Note: the PDK is modified. The flow below ran on IHP SG13G2 with a modified .lib file, in which the cells' delays, pin capacitances and power were randomly rescaled. The results are therefore not those of the original IHP SG13G2. The other PDK files (.lef, .gds, wire RC) are unchanged.

--- config.mk ---
export PLATFORM = ihp-sg13g2
export DESIGN_NAME = cpu_sequencer
export DESIGN_NICKNAME = d
export VERILOG_FILES = /design/src/rtl/cpu_sequencer_pkg.sv /design/src/rtl/cpu_sequencer.sv
export SDC_FILE = /design/constraint.sdc
export NUM_CORES = 1
export LEC_CHECK = 0
export BUFFER_PORTS_ARGS = -buffer_cell sg13g2_buf_2
export CORE_MARGIN = 30
export CORE_UTILIZATION = 52
export DETAILED_ROUTE_END_ITERATION = 6
export GPL_TIMING_DRIVEN = 0
export LIB_FILES = /design/modified/sg13g2_stdcell_typ_1p20V_25C.lib
export PLACE_DENSITY = 0.82
export SYNTH_ARGS = -nofsm -noshare
export SYNTH_HDL_FRONTEND = slang
export SYNTH_SLANG_ARGS = --single-unit
--- constraint.sdc ---
create_clock -name clk -period 1.5 [get_ports clk]
set_clock_uncertainty 0.1 [all_clocks]
set_input_delay 0.075 -clock clk [delete_from_list [all_inputs] [get_ports clk]]
set_output_delay 0.075 -clock clk [all_outputs]
set_load 0.05 [all_outputs]
--- src/rtl/cpu_sequencer_pkg.sv ---
// Shared opcode, field and state definitions for the CPU sequencer.
package cpu_pkg;

  localparam int unsigned OPC_W   = 4;
  localparam int unsigned FIELD_W = 6;
  localparam int unsigned JMP_W   = 8;

  localparam logic [OPC_W-1:0] OP_NOP       = 4'h0;
  localparam logic [OPC_W-1:0] OP_ALU_FIRST = 4'h1;
  localparam logic [OPC_W-1:0] OP_ALU_LAST  = 4'h8;
  localparam logic [OPC_W-1:0] OP_MOV       = 4'h9;
  localparam logic [OPC_W-1:0] OP_JMP       = 4'hB;
  localparam logic [OPC_W-1:0] OP_JZ        = 4'hC;
  localparam logic [OPC_W-1:0] OP_HALT      = 4'hF;

  // IDLE..HALT keep their 3-bit codes; WB needs a ninth value internally.
  typedef enum logic [3:0] {
    S_IDLE      = 4'd0,
    S_FETCH     = 4'd1,
    S_DECODE    = 4'd2,
    S_RDA       = 4'd3,
    S_RDB       = 4'd4,
    S_ISSUE     = 4'd5,
    S_EXEC_WAIT = 4'd6,
    S_HALT      = 4'd7,
    S_WB        = 4'd8
  } state_e;

  // WB is reported on the 3-bit port under the execute-stage code.
  function automatic logic [2:0] state_code(state_e s);
    logic [3:0] v;
    v = s;
    return (s == S_WB) ? 3'd6 : v[2:0];
  endfunction

  function automatic logic is_alu(logic [OPC_W-1:0] op);
    return (op >= OP_ALU_FIRST) && (op <= OP_ALU_LAST);
  endfunction

  function automatic logic is_illegal(logic [OPC_W-1:0] op);
    return (op == 4'hA) || (op == 4'hD) || (op == 4'hE);
  endfunction

endpackage

--- src/rtl/cpu_sequencer.sv ---
// Run/halt controlled fetch/decode/execute sequencer with handshaked ALU.
module cpu_sequencer
  import cpu_pkg::*;
#(
  parameter int unsigned PC_W        = 8,
  parameter int unsigned DATA_W      = 16,
  parameter int unsigned ADDR_W      = 6,
  parameter int unsigned ALU_TIMEOUT = 15
) (
  input  logic              clk,
  input  logic              reset,
  input  logic              run,
  output logic [PC_W-1:0]   rom_address,
  output logic              rom_read_enable,
  input  logic [DATA_W-1:0] rom_data,
  output logic              ram_read,
  output logic [ADDR_W-1:0] ram_read_addr,
  input  logic [DATA_W-1:0] ram_data_in,
  output logic              ram_write,
  output logic [ADDR_W-1:0] ram_write_addr,
  output logic [DATA_W-1:0] ram_data_out,
  output logic [3:0]        alu_op,
  output logic              alu_enable,
  output logic [DATA_W-1:0] alu_a,
  output logic [DATA_W-1:0] alu_b,
  input  logic [DATA_W-1:0] alu_result,
  input  logic              alu_zero,
  input  logic              alu_done,
  output logic [PC_W-1:0]   pc,
  output logic [2:0]        state,
  output logic              halted,
  output logic              error,
  output logic              illegal_op
);

  localparam int unsigned CNT_W = $clog2(ALU_TIMEOUT + 1);

  state_e              state_q, state_d;
  logic [PC_W-1:0]     pc_q;
  logic [DATA_W-1:0]   ir_q, opa_q, opb_q;
  logic                zflag_q;
  logic [CNT_W-1:0]    wcnt_q;
  logic                rom_re_q, ram_rd_q, ram_wr_q, alu_en_q;
  logic [ADDR_W-1:0]   ram_rd_addr_q, ram_wr_addr_q;
  logic [DATA_W-1:0]   ram_wdata_q;
  logic                halted_q, error_q, illegal_q;

  logic [OPC_W-1:0]    dec_op, ir_op;
  logic                timeout;
  state_e              boundary;

  assign dec_op   = rom_data[DATA_W-1 -: OPC_W];
  assign ir_op    = ir_q[DATA_W-1 -: OPC_W];
  assign timeout  = (wcnt_q == CNT_W'(ALU_TIMEOUT - 1));
  assign boundary = run ? S_FETCH : S_IDLE;

  // Next-state selection; the instruction boundary folds into DECODE/WB.
  always_comb begin
    state_d = state_q;
    case (state_q)
      S_IDLE:      if (run) state_d = S_FETCH;
      S_FETCH:     state_d = S_DECODE;
      S_DECODE: begin
        if (is_alu(dec_op))        state_d = S_RDA;
        else if (dec_op == OP_MOV) state_d = S_RDB;
        else if (dec_op == OP_HALT) state_d = S_HALT;
        else                       state_d = boundary;
      end
      S_RDA:       state_d = S_RDB;
      S_RDB:       state_d = S_ISSUE;
      S_ISSUE:     state_d = is_alu(ir_op) ? S_EXEC_WAIT : S_WB;
      S_EXEC_WAIT: begin
        if (alu_done)     state_d = S_WB;
        else if (timeout) state_d = S_HALT;
      end
      S_WB:        state_d = boundary;
      S_HALT:      state_d = S_HALT;
      default:     state_d = S_IDLE;
    endcase
  end

  // Datapath registers plus strobes registered against the state being entered.
  always_ff @(posedge clk or negedge reset) begin
    if (!reset) begin
      state_q       <= S_IDLE;
      pc_q          <= '0;
      ir_q          <= '0;
      opa_q         <= '0;
      opb_q         <= '0;
      zflag_q       <= 1'b0;
      wcnt_q        <= '0;
      rom_re_q      <= 1'b0;
      ram_rd_q      <= 1'b0;
      ram_rd_addr_q <= '0;
      ram_wr_q      <= 1'b0;
      ram_wr_addr_q <= '0;
      ram_wdata_q   <= '0;
      alu_en_q      <= 1'b0;
      halted_q      <= 1'b0;
      error_q       <= 1'b0;
      illegal_q     <= 1'b0;
    end else begin
      state_q       <= state_d;
      rom_re_q      <= 1'b0;
      ram_rd_q      <= 1'b0;
      ram_rd_addr_q <= '0;
      ram_wr_q      <= 1'b0;
      ram_wr_addr_q <= '0;
      ram_wdata_q   <= '0;
      alu_en_q      <= 1'b0;
      illegal_q     <= 1'b0;

      case (state_q)
        S_DECODE: begin
          ir_q      <= rom_data;
          illegal_q <= is_illegal(dec_op);
          if ((dec_op == OP_JMP) || ((dec_op == OP_JZ) && zflag_q))
            pc_q <= rom_data[PC_W-1:0];
          else
            pc_q <= pc_q + 1'b1;
        end
        S_RDB:   opa_q <= ram_data_in;
        S_ISSUE: begin
          opb_q <= ram_data_in;
          if (state_d == S_WB) ram_wdata_q <= ram_data_in;
        end
        S_EXEC_WAIT: begin
          wcnt_q <= wcnt_q + 1'b1;
          if (alu_done) begin
            zflag_q     <= alu_zero;
            ram_wdata_q <= alu_result;
          end else if (timeout) begin
            error_q <= 1'b1;
          end
        end
        default: ;
      endcase

      case (state_d)
        S_FETCH: rom_re_q <= 1'b1;
        S_RDA: begin
          ram_rd_q      <= 1'b1;
          ram_rd_addr_q <= rom_data[2*ADDR_W-1 -: ADDR_W];
        end
        S_RDB: begin
          ram_rd_q      <= 1'b1;
          ram_rd_addr_q <= (state_q == S_DECODE) ? rom_data[ADDR_W-1:0] : ir_q[ADDR_W-1:0];
        end
        S_EXEC_WAIT: begin
          if (state_q == S_ISSUE) begin
            alu_en_q <= 1'b1;
            wcnt_q   <= '0;
          end
        end
        S_WB: begin
          ram_wr_q      <= 1'b1;
          ram_wr_addr_q <= ir_q[2*ADDR_W-1 -: ADDR_W];
        end
        S_HALT:  halted_q <= 1'b1;
        default: ;
      endcase
    end
  end

  assign rom_address     = pc_q;
  assign rom_read_enable = rom_re_q;
  assign ram_read        = ram_rd_q;
  assign ram_read_addr   = ram_rd_addr_q;
  assign ram_write       = ram_wr_q;
  assign ram_write_addr  = ram_wr_addr_q;
  assign ram_data_out    = ram_wdata_q;
  assign alu_op          = ir_op;
  assign alu_enable      = alu_en_q;
  assign alu_a           = opa_q;
  assign alu_b           = opb_q;
  assign pc              = pc_q;
  assign state           = state_code(state_q);
  assign halted          = halted_q;
  assign error           = error_q;
  assign illegal_op      = illegal_q;

endmodule

--- ihp-sg13g2_excerpts/config.mk ---
# From ihp-sg13g2/config.mk (excerpt)
# The design's config.mk overrides what is set with ?=.
export DONT_USE_CELLS += \
sg13g2_lgcp_1 \
sg13g2_sighold \
sg13g2_slgcp_1 \
sg13g2_dfrbp_2
export IO_PLACER_V ?= Metal2
export IO_PLACER_H ?= Metal3
export MIN_ROUTING_LAYER    ?= Metal2
export MAX_ROUTING_LAYER    ?= Metal5
--- ihp-sg13g2_excerpts/tech.lef ---
# From ihp-sg13g2/lef/sg13g2_tech.lef (excerpt)
LAYER Metal2
  TYPE ROUTING ;
  DIRECTION VERTICAL ;
  PITCH 0.48 ;
  WIDTH 0.20 ;
END Metal2
LAYER Metal3
  TYPE ROUTING ;
  DIRECTION HORIZONTAL ;
  PITCH 0.42 ;
  WIDTH 0.20 ;
END Metal3
LAYER Metal4
  TYPE ROUTING ;
  DIRECTION VERTICAL ;
  PITCH 0.48 ;
  WIDTH 0.20 ;
END Metal4
LAYER Metal5
  TYPE ROUTING ;
  DIRECTION HORIZONTAL ;
  PITCH 0.42 ;
  WIDTH 0.20 ;
END Metal5
# From ihp-sg13g2/lef/sg13g2_stdcell.lef (excerpt)
SITE CoreSite
  CLASS CORE ;
  SIZE 0.48 BY 3.78 ;
END CoreSite
--- ihp-sg13g2_excerpts/setRC.tcl ---
# From ihp-sg13g2/setRC.tcl (excerpt)
# kohm/um and pF/um, for estimates until the routed wires are extracted.
set_layer_rc -layer Metal2 -resistance 2.53519E-03 -capacitance 1.69121E-04
set_layer_rc -layer Metal3 -resistance 1.54329E-03 -capacitance 1.82832E-04
set_layer_rc -layer Metal4 -resistance 6.31424E-04 -capacitance 1.66454E-04
set_layer_rc -layer Metal5 -resistance 6.84051E-04 -capacitance 8.57431E-05
set_wire_rc -signal -resistance 2.07259E-03 -capacitance 1.73072E-04
set_wire_rc -clock -resistance 2.48603E-03 -capacitance 1.44812E-04
--- ihp-sg13g2_excerpts/modified/cells.lib ---
/* modified .lib (not the original values) */
/* Excerpt of the modified library that the flow read. Cells: for some kinds of gate, the type with
   the most total area after synthesis. It also covers part of the worst setup path after synthesis.
   Some of that path's arcs have their delay table, with only the index points near the path's slews
   and loads. Where several tables fit an arc's edges, the slowest sets its delay; tables that set
   no delay on this path are left out. Further tables are examples, with their first few index
   points only. Other cells, attributes and tables are omitted. */
/* /design/modified/sg13g2_stdcell_typ_1p20V_25C.lib (modified) */
library (sg13g2_stdcell_typ_1p20V_25C) {
  delay_model : table_lookup;
  capacitive_load_unit (1,pf);
  leakage_power_unit : "1pW";
  time_unit : "1ns";
  voltage_unit : "1V";
  nom_voltage : 1.2;
  power_lut_template (POWER_7x7ds1) {
    variable_1 : input_transition_time;
    variable_2 : total_output_net_capacitance;
  }
  lu_table_template (TIMING_DELAY_7x7ds1) {
    variable_1 : input_net_transition;
    variable_2 : total_output_net_capacitance;
  }
  power_lut_template (passive_POWER_7x1ds1) {
    variable_1 : input_transition_time;
  }
  cell (sg13g2_a221oi_1) {
    area : 14.5152;
    pin (Y) {
      direction : "output";
      function : "!((A1*A2)+(B1*B2)+C1)";
      max_capacitance : 0.3;
      timing () {
        related_pin : "A1";
        timing_sense : negative_unate;
        timing_type : combinational;
        when : "(A2 * B1 * !B2 * !C1)";
        cell_rise (TIMING_DELAY_7x7ds1) {
          index_1 ("0.0186, 0.0966");
          index_2 ("0.001, 0.0234");
          values ( \
            "0.121741, 0.350379", \
            "0.154056, 0.385092" \
          );
        }
      }
    }
    pin (A1) {
      direction : "input";
      capacitance : 0.00317421;
    }
    pin (A2) {
      direction : "input";
      capacitance : 0.00321264;
    }
    pin (B1) {
      direction : "input";
      capacitance : 0.00312925;
    }
    pin (B2) {
      direction : "input";
      capacitance : 0.00323203;
    }
    pin (C1) {
      direction : "input";
      capacitance : 0.00305581;
    }
  }
  cell (sg13g2_a22oi_1) {
    area : 10.8486;
    cell_leakage_power : 131.922;
    pin (Y) {
      direction : "output";
      function : "!((A1*A2)+(B1*B2))";
      max_capacitance : 0.3;
    }
    pin (A1) {
      direction : "input";
      capacitance : 0.00332086;
    }
    pin (A2) {
      direction : "input";
      capacitance : 0.00331239;
    }
    pin (B1) {
      direction : "input";
      capacitance : 0.00325052;
    }
    pin (B2) {
      direction : "input";
      capacitance : 0.00322647;
    }
  }
  cell (sg13g2_and2_1) {
    area : 9.072;
    cell_leakage_power : 83.9421;
    pin (X) {
      direction : "output";
      function : "(A*B)";
      max_capacitance : 0.3;
      timing () {
        related_pin : "A";
        timing_sense : positive_unate;
        timing_type : combinational;
        cell_fall (TIMING_DELAY_7x7ds1) {
          index_1 ("0.0186, 0.0966, 0.174");
          index_2 ("0.001, 0.0234, 0.039");
          values ( \
            "0.0591995, 0.117913, 0.154583", \
            "0.0944344, 0.154611, 0.19143", \
            "0.116396, 0.178255, 0.215291" \
          );
        }
      }
    }
    pin (A) {
      direction : "input";
      capacitance : 0.00188149;
    }
    pin (B) {
      direction : "input";
      capacitance : 0.00187673;
    }
  }
  cell (sg13g2_buf_1) {
    area : 7.2576;
    cell_leakage_power : 65.087;
    pin (X) {
      direction : "output";
      function : "A";
      max_capacitance : 0.3;
    }
    pin (A) {
      direction : "input";
      capacitance : 0.00217285;
    }
  }
  cell (sg13g2_buf_2) {
    area : 9.072;
    pin (X) {
      direction : "output";
      function : "A";
      max_capacitance : 0.6;
      timing () {
        related_pin : "A";
        timing_sense : positive_unate;
        timing_type : combinational;
        cell_rise (TIMING_DELAY_7x7ds1) {
          index_1 ("0.0966, 0.174, 0.3294");
          index_2 ("0.001, 0.0468");
          values ( \
            "0.121561, 0.21414", \
            "0.153053, 0.247558", \
            "0.19863, 0.298632" \
          );
        }
      }
    }
    pin (A) {
      direction : "input";
      capacitance : 0.00251449;
    }
  }
  cell (sg13g2_dfrbpq_1) {
    area : 48.9888;
    cell_leakage_power : 413.518;
    pin (Q) {
      direction : "output";
      function : "IQ";
      max_capacitance : 0.3;
      timing () {
        related_pin : "CLK";
        timing_sense : non_unate;
        timing_type : rising_edge;
        cell_rise (TIMING_DELAY_7x7ds1) {
          index_1 ("0.0186, 0.0966");
          index_2 ("0.0648, 0.108, 0.18");
          values ( \
            "0.289598, 0.392404, 0.563696", \
            "0.322196, 0.42507, 0.596471" \
          );
        }
      }
    }
    pin (CLK) {
      direction : "input";
      capacitance : 0.00235423;
      internal_power () {
        rise_power (passive_POWER_7x1ds1) {
          index_1 ("0.0186, 0.0966, 0.174");
          values ( \
            "0.0082851, 0.00799537, 0.00801517" \
          );
        }
      }
    }
    pin (D) {
      direction : "input";
      capacitance : 0.00120668;
    }
    pin (RESET_B) {
      direction : "input";
      capacitance : 0.00432366;
    }
    ff (IQ,IQN) {
      clear : "RESET_B'";
      clocked_on : "CLK";
      next_state : "D";
    }
  }
  cell (sg13g2_inv_1) {
    area : 5.4432;
    cell_leakage_power : 29.6115;
    pin (Y) {
      direction : "output";
      function : "!(A)";
      max_capacitance : 0.3;
      timing () {
        related_pin : "A";
        timing_sense : negative_unate;
        timing_type : combinational;
        cell_rise (TIMING_DELAY_7x7ds1) {
          index_1 ("0.0186, 0.0966");
          index_2 ("0.001, 0.0234");
          values ( \
            "0.0187139, 0.0772562", \
            "0.0362484, 0.115915" \
          );
        }
      }
    }
    pin (A) {
      direction : "input";
      capacitance : 0.00223661;
    }
  }
  cell (sg13g2_mux2_1) {
    area : 18.144;
    cell_leakage_power : 246.339;
    pin (X) {
      direction : "output";
      function : "(!S*A0)+(S*A1)";
      max_capacitance : 0.3;
      timing () {
        related_pin : "A0";
        timing_sense : positive_unate;
        timing_type : combinational;
        cell_rise (TIMING_DELAY_7x7ds1) {
          index_1 ("0.0186, 0.0966");
          index_2 ("0.001, 0.0234");
          values ( \
            "0.06221, 0.117818", \
            "0.0901744, 0.146045" \
          );
        }
      }
      internal_power () {
        related_pin : "S";
        rise_power (POWER_7x7ds1) {
          index_1 ("0.0186, 0.0966");
          index_2 ("0.001, 0.0234, 0.039");
          values ( \
            "0.00698911, 0.00728217, 0.00730335", \
            "0.00691878, 0.00719698, 0.00724195" \
          );
        }
      }
    }
    pin (A0) {
      direction : "input";
      capacitance : 0.00225225;
    }
    pin (A1) {
      direction : "input";
      capacitance : 0.00233653;
    }
    pin (S) {
      direction : "input";
      capacitance : 0.00409075;
    }
  }
  cell (sg13g2_nand2_1) {
    area : 7.2576;
    cell_leakage_power : 60.9342;
    pin (Y) {
      direction : "output";
      function : "!(A*B)";
      max_capacitance : 0.3;
      timing () {
        related_pin : "A";
        timing_sense : negative_unate;
        timing_type : combinational;
        cell_rise (TIMING_DELAY_7x7ds1) {
          index_1 ("0.0186, 0.0966");
          index_2 ("0.001, 0.0234, 0.039");
          values ( \
            "0.0181744, 0.0694882, 0.104077", \
            "0.0349645, 0.10361, 0.139433" \
          );
        }
      }
    }
    pin (A) {
      direction : "input";
      capacitance : 0.00204901;
    }
    pin (B) {
      direction : "input";
      capacitance : 0.00211447;
    }
  }
  cell (sg13g2_nor2_1) {
    area : 7.2576;
    cell_leakage_power : 82.0943;
    pin (Y) {
      direction : "output";
      function : "!(A+B)";
      max_capacitance : 0.3;
    }
    pin (A) {
      direction : "input";
      capacitance : 0.00279743;
    }
    pin (B) {
      direction : "input";
      capacitance : 0.00268554;
    }
  }
  cell (sg13g2_nor2b_2) {
    area : 12.7008;
    pin (Y) {
      direction : "output";
      function : "!(A+!B_N)";
      max_capacitance : 0.6;
      timing () {
        related_pin : "A";
        timing_sense : negative_unate;
        timing_type : combinational;
        cell_fall (TIMING_DELAY_7x7ds1) {
          index_1 ("0.174, 0.3294");
          index_2 ("0.001, 0.0468");
          values ( \
            "0.0504097, 0.160298", \
            "0.0631074, 0.213434" \
          );
        }
      }
    }
    pin (A) {
      direction : "input";
      capacitance : 0.00521792;
    }
    pin (B_N) {
      direction : "input";
      capacitance : 0.00246603;
    }
  }
  cell (sg13g2_o21ai_1) {
    area : 9.072;
    cell_leakage_power : 103.845;
    pin (Y) {
      direction : "output";
      function : "!((A1+A2)*B1)";
      max_capacitance : 0.3;
      timing () {
        related_pin : "A2";
        timing_sense : negative_unate;
        timing_type : combinational;
        cell_fall (TIMING_DELAY_7x7ds1) {
          index_1 ("0.0186, 0.0966");
          index_2 ("0.001, 0.0234, 0.039");
          values ( \
            "0.0365698, 0.124316, 0.18401", \
            "0.058186, 0.156929, 0.217394" \
          );
        }
      }
      internal_power () {
        related_pin : "B1";
        rise_power (POWER_7x7ds1) {
          index_1 ("0.0186, 0.0966");
          index_2 ("0.001, 0.0234, 0.039");
          values ( \
            "0.00158805, 0.00206962, 0.00206247", \
            "0.00144423, 0.0018483, 0.00188484" \
          );
        }
      }
    }
    pin (A1) {
      direction : "input";
      capacitance : 0.00236009;
    }
    pin (A2) {
      direction : "input";
      capacitance : 0.00233842;
    }
    pin (B1) {
      direction : "input";
      capacitance : 0.00224674;
    }
  }
  cell (sg13g2_or2_1) {
    area : 9.072;
    cell_leakage_power : 58.5964;
    pin (X) {
      direction : "output";
      function : "(A+B)";
      max_capacitance : 0.3;
      timing () {
        related_pin : "A";
        timing_sense : positive_unate;
        timing_type : combinational;
        cell_rise (TIMING_DELAY_7x7ds1) {
          index_1 ("0.0186, 0.0966, 0.174");
          index_2 ("0.001, 0.0234");
          values ( \
            "0.0783497, 0.170054", \
            "0.130007, 0.222439", \
            "0.163321, 0.256961" \
          );
        }
      }
    }
    pin (A) {
      direction : "input";
      capacitance : 0.00204906;
    }
    pin (B) {
      direction : "input";
      capacitance : 0.00190661;
    }
  }
  cell (sg13g2_xor2_1) {
    area : 14.5152;
    cell_leakage_power : 112.738;
    pin (X) {
      direction : "output";
      function : "(A^B)";
      max_capacitance : 0.3;
      timing () {
        related_pin : "A";
        timing_sense : non_unate;
        timing_type : combinational;
        cell_rise (TIMING_DELAY_7x7ds1) {
          index_1 ("0.0186, 0.0966, 0.174");
          index_2 ("0.001, 0.0234, 0.039");
          values ( \
            "0.0663606, 0.215454, 0.317567", \
            "0.0986937, 0.252857, 0.355303", \
            "0.11848, 0.284342, 0.387645" \
          );
        }
      }
    }
    pin (A) {
      direction : "input";
      capacitance : 0.00488348;
    }
    pin (B) {
      direction : "input";
      capacitance : 0.00436527;
    }
  }
}
Results with the modified .lib:
The excerpt's cells in the synthesized netlist
instances and area
  library cell                   number  total area (um2)
  dfrbpq_1                       99      4,849.9
  mux2_1                         43      780.2
  o21ai_1                        33      299.4
  a22oi_1                        24      260.4
  inv_1                          36      196.0
  and2_1                         21      190.5
  buf_1                          26      188.7
  nand2_1                        17      123.4
  nor2_1                         14      101.6
  a221oi_1                       6       87.1
  xor2_1                         4       58.1
  buf_2                          5       45.4
  or2_1                          3       27.2
  nor2b_2                        1       12.7
  types not in the excerpt (16)  50      580.6
  all cells                      382     7,801.0

Cell delays on the worst setup path before layout
OpenSTA, ideal clock, no wires.

launch
  path type = register -> register
  clock arrival at the launching flip-flop = 0.0000 ns

arc by arc
  library cell  arc       edges         input slew (ns)  load (pF)  arc delay (ns)  arrival at the output (ns)
  dfrbpq_1      CLK -> Q  rise -> rise  0.0000           0.0660     0.2848          0.2848
  nor2b_2       A -> Y    rise -> fall  0.2357           0.0167     0.0987          0.3835
  and2_1        A -> X    fall -> fall  0.0724           0.0083     0.1030          0.4865
  a221oi_1      A1 -> Y   fall -> rise  0.0393           0.0170     0.2940          0.7805
  buf_2         A -> X    rise -> rise  0.3177           0.0246     0.2465          1.0271
  a21o_1        A2 -> X   rise -> rise  0.0906           0.0025     0.1368          1.1639
  o21ai_1       A2 -> Y   rise -> fall  0.0311           0.0012     0.0409          1.2048

at the end point
  data arrival time = 1.2048 ns
  required time = 1.2938 ns
  slack = 0.0890 ns

Results with the modified .lib:
==> key figures <==
Run status
  – Status: complete, but fails checks
  – Failing checks: max-fanout violations

Routing
  – Antenna Nets Post-Route: 0
  – Avg Vias per Cell: 6.00
  – Via count of the routed design: 3,867
  – Metal4 wire len: 855 um
  – Initial DRC count: 235
  – Metal2 wire length: about 11 mm
  – Drt wl/cell: 34.1 um
  – WL Metal3: 9.71 mm
  – DR pass1 iterations: 4
  – Post-Route WL: 22.0 mm
  – DRC violations left: 0

Clocking
  – Cts bufs inserted: 17
  – CTS tree: built
  – CTS Root Cell: buf_4
  – Buffer levels on the longest clock path: 2
  – Sink Count: 99
  – Worst skew pair latency: 450 ps
  – Clock slew at reported path FFs: 50 ps
  – CTS H-Tree Depth: 4

Critical path
  – Critical path capture point type: register
  – Critical Path RT: 1730 ps
  – Critical-path cell list: dlygate4sd3_1 -> buf_2 -> nor2_1 -> mux2_1 -> a21o_2 -> buf_4 -> buf_2 -> a21o_1 -> o21ai_1
  – CP Max Fanout: 8
  – Critical path type: in2reg
  – CP max stage delay: 480 ps
  – Worst EP arrival: about 1700 ps
  – Crit path launch type: input port
  – Most used cell, CP: buf_2
  – Slowest CP cell: dlygate4sd3_1

STA
  – Setup TNS: 0 ps
  – Worst-Margin Slew: 291 ps
  – Final setup violating endpoints: 0
  – Rel. slew slack: 0.884
  – Worst hold slack: 97.0 ps
  – Slew Limit Fails: 0
  – Period Utilization, post-route: 0.997
  – RSZ-0062 raised after global routing: yes
  – Achievable Freq: 0.669 GHz
  – Max-fanout violation count: 1
  – Final number of hold-violating endpoints: 0
  – Final Critical Period: 1500 ps

Power
  – Leakage: 220 nW
  – Maximum vdd drop: between 15 and 20 mV
  – Pwr dens: 877 nW/um^2

GRT
  – GRT Overall Usage: 0.0865
  – Number of global-route vias before repair: 3,937
  – First-pass GRT wire length: between 30 and 40 mm
  – Total grt overflow: 0
  – Largest net degree at the start of global routing: 17
  – Initial antenna violation count: 0

Synth
  – Netlist cell types: 30
  – Gate Count Post-Synth: 382
  – Post-Syn Nets: around 440
  – Syn Area/Cell: 20.4 sq um
  – Syn Std Cell Area: 7800 sq um
  – Most common flop cell mapped by yosys: dfrbpq_1
  – Sequential share of the synthesized area: 0.622
  – Number of synthesized register bits: 99
  – Yosys warns: 1

Cells and area
  – Final core utilization: 0.734
  – Syn-to-layout area delta: 38.8%
  – Post-layout nets: 687
  – Area occupied by multi-input gates: 2500 sq um
  – Non-Filler Instances: ~650
  – Commonest non-fill, non-tap cell in the layout: buf_2
  – Post-route cell area: about 11,000 sq um
  – Share of layout cells above drive strength 1: 0.318
  – # fillers: 596
  – Commonest non-fill, non-tap cells in the layout: buf_2, dfrbpq_1, buf_1
  – # diodes: 0
  – FF/Latch Area: a little under 5000 sq um

Placement
  – Inst Count DP: about 550
  – Placer Congestion: roughly 0.6
  – Hpwl dp: 15.2 mm
  – PortBufs: 142
  – Placed cell area: between 9000 and 10,000 sq um

Job
  – Max cap viols: 0

Die
  – Total die area: 33,300 sq um
  – Die X: 182 um
  – Ports: 143
  – Die height: 182 um
  – Initial Utilization: 0.529
  – Row count: 32
  – Core area: 14,700 sq um
  – Well Taps: 0

Worst hold path
  – Worst Hold Class: in2async
synth_stat cells (6+ instances only):
| cell type | instances | area, sq um |
|---|---|---|
| and2_1 | 21 | 191 |
| nand2_1 | 17 | 123 |
| a22oi_1 | 24 | 260 |
| buf_1 | 26 | 189 |
| mux2_1 | 43 | 780 |
| inv_1 | 36 | 196 |
| dfrbpq_1 | 99 | 4850 |
| o21ai_1 | 33 | 299 |
| a221oi_1 | 6 | 87.1 |
| nand4_1 | 8 | 87.1 |
| a21o_1 | 9 | 114 |
| nor2_1 | 14 | 102 |
sequential cells by signal (all words and copies together) (netlist names), 3 cells and up:
register,cells
alu_a,16
alu_b,16
ir_q,16
ram_data_out,16
pc,8
ram_read_addr,6
ram_write_addr,6
wcnt_q,4
state_q,3
through the flow:
step	total power [mW]	worst slack, ps
after floorplan	6.54	89.0
after global placement	7.65	-217
after detailed placement	7.79	-482
after CTS	9.42	-0.234
after global routing	9.93	-70.0
final	9.49	4.99
worst paths after layout:
kind	depth (start not counted)	slack, ps	from	endpoint
max	9	5	rom_data[13]	ram_read_addr[4]$_DFF_PN0_
min	3	100	reset	ir_q[9]$_DFFE_PN0P_
max reg2reg	8	5	state_q[1]$_DFF_PN0_	ram_read_addr[4]$_DFF_PN0_
min reg2reg	2	140	ir_q[11]$_DFFE_PN0P_	ir_q[11]$_DFFE_PN0P_
max in group asynchronous	5	580	reset	alu_a[11]$_DFFE_PN0P_
min in group clk	2	140	ir_q[11]$_DFFE_PN0P_	ir_q[11]$_DFFE_PN0P_
repair_timing:
action / CTS / global route
hold buffers: 52 / 0
resized for setup: 16 / 11
endpoints found under the setup margin: 38 / 40
setup buffers: 6 / 7
pin swaps: 2 / 6
hold endpoints to repair: 83 / 0
cell type report:
type	count	share of cell area
plain buffers	29	0.0240
clock buffers	30	0.0471
inverters	36	0.0181
multi-input cells	214	0.231
flip-flops and latches	99	0.449
repair buffers	237	0.231
cell families after synthesis:
logic type             share of synthesized area
XOR/XNOR                                  0.0112
flip-flops                                 0.622
AO/OA/AOI/OAI                              0.101
multiplexers                               0.103
buffers and inverters                     0.0600
AND/OR/NAND/NOR                            0.104
per-layer routing:
metal | share of wire | vias to the layer above | track usage
Metal1 | - | 1900 | -
Metal2 | 0.52 | 1843 | 0.215
Metal3 | 0.44 | 122 | 0.137
Metal4 | 0.039 | 2 | 0.00265
Metal5 | 0.00082 | - | 0
critical path: cells and delay by family:
kind                   cells  cell delay [ps]
AOI/OAI and AO/OA          3              440
buffers and inverters      4              900
muxes                      1              160
and+or+nand+nor            1              160
where the power goes:
part           total [mW]  switching (mW)  internal, mW
sequential           4.09           0.374          3.71
clock                1.48           0.644         0.831
combinational        3.93            2.65          1.28
total                9.49            3.67          5.82
Note: power is estimated with default switching activity, not from simulation.
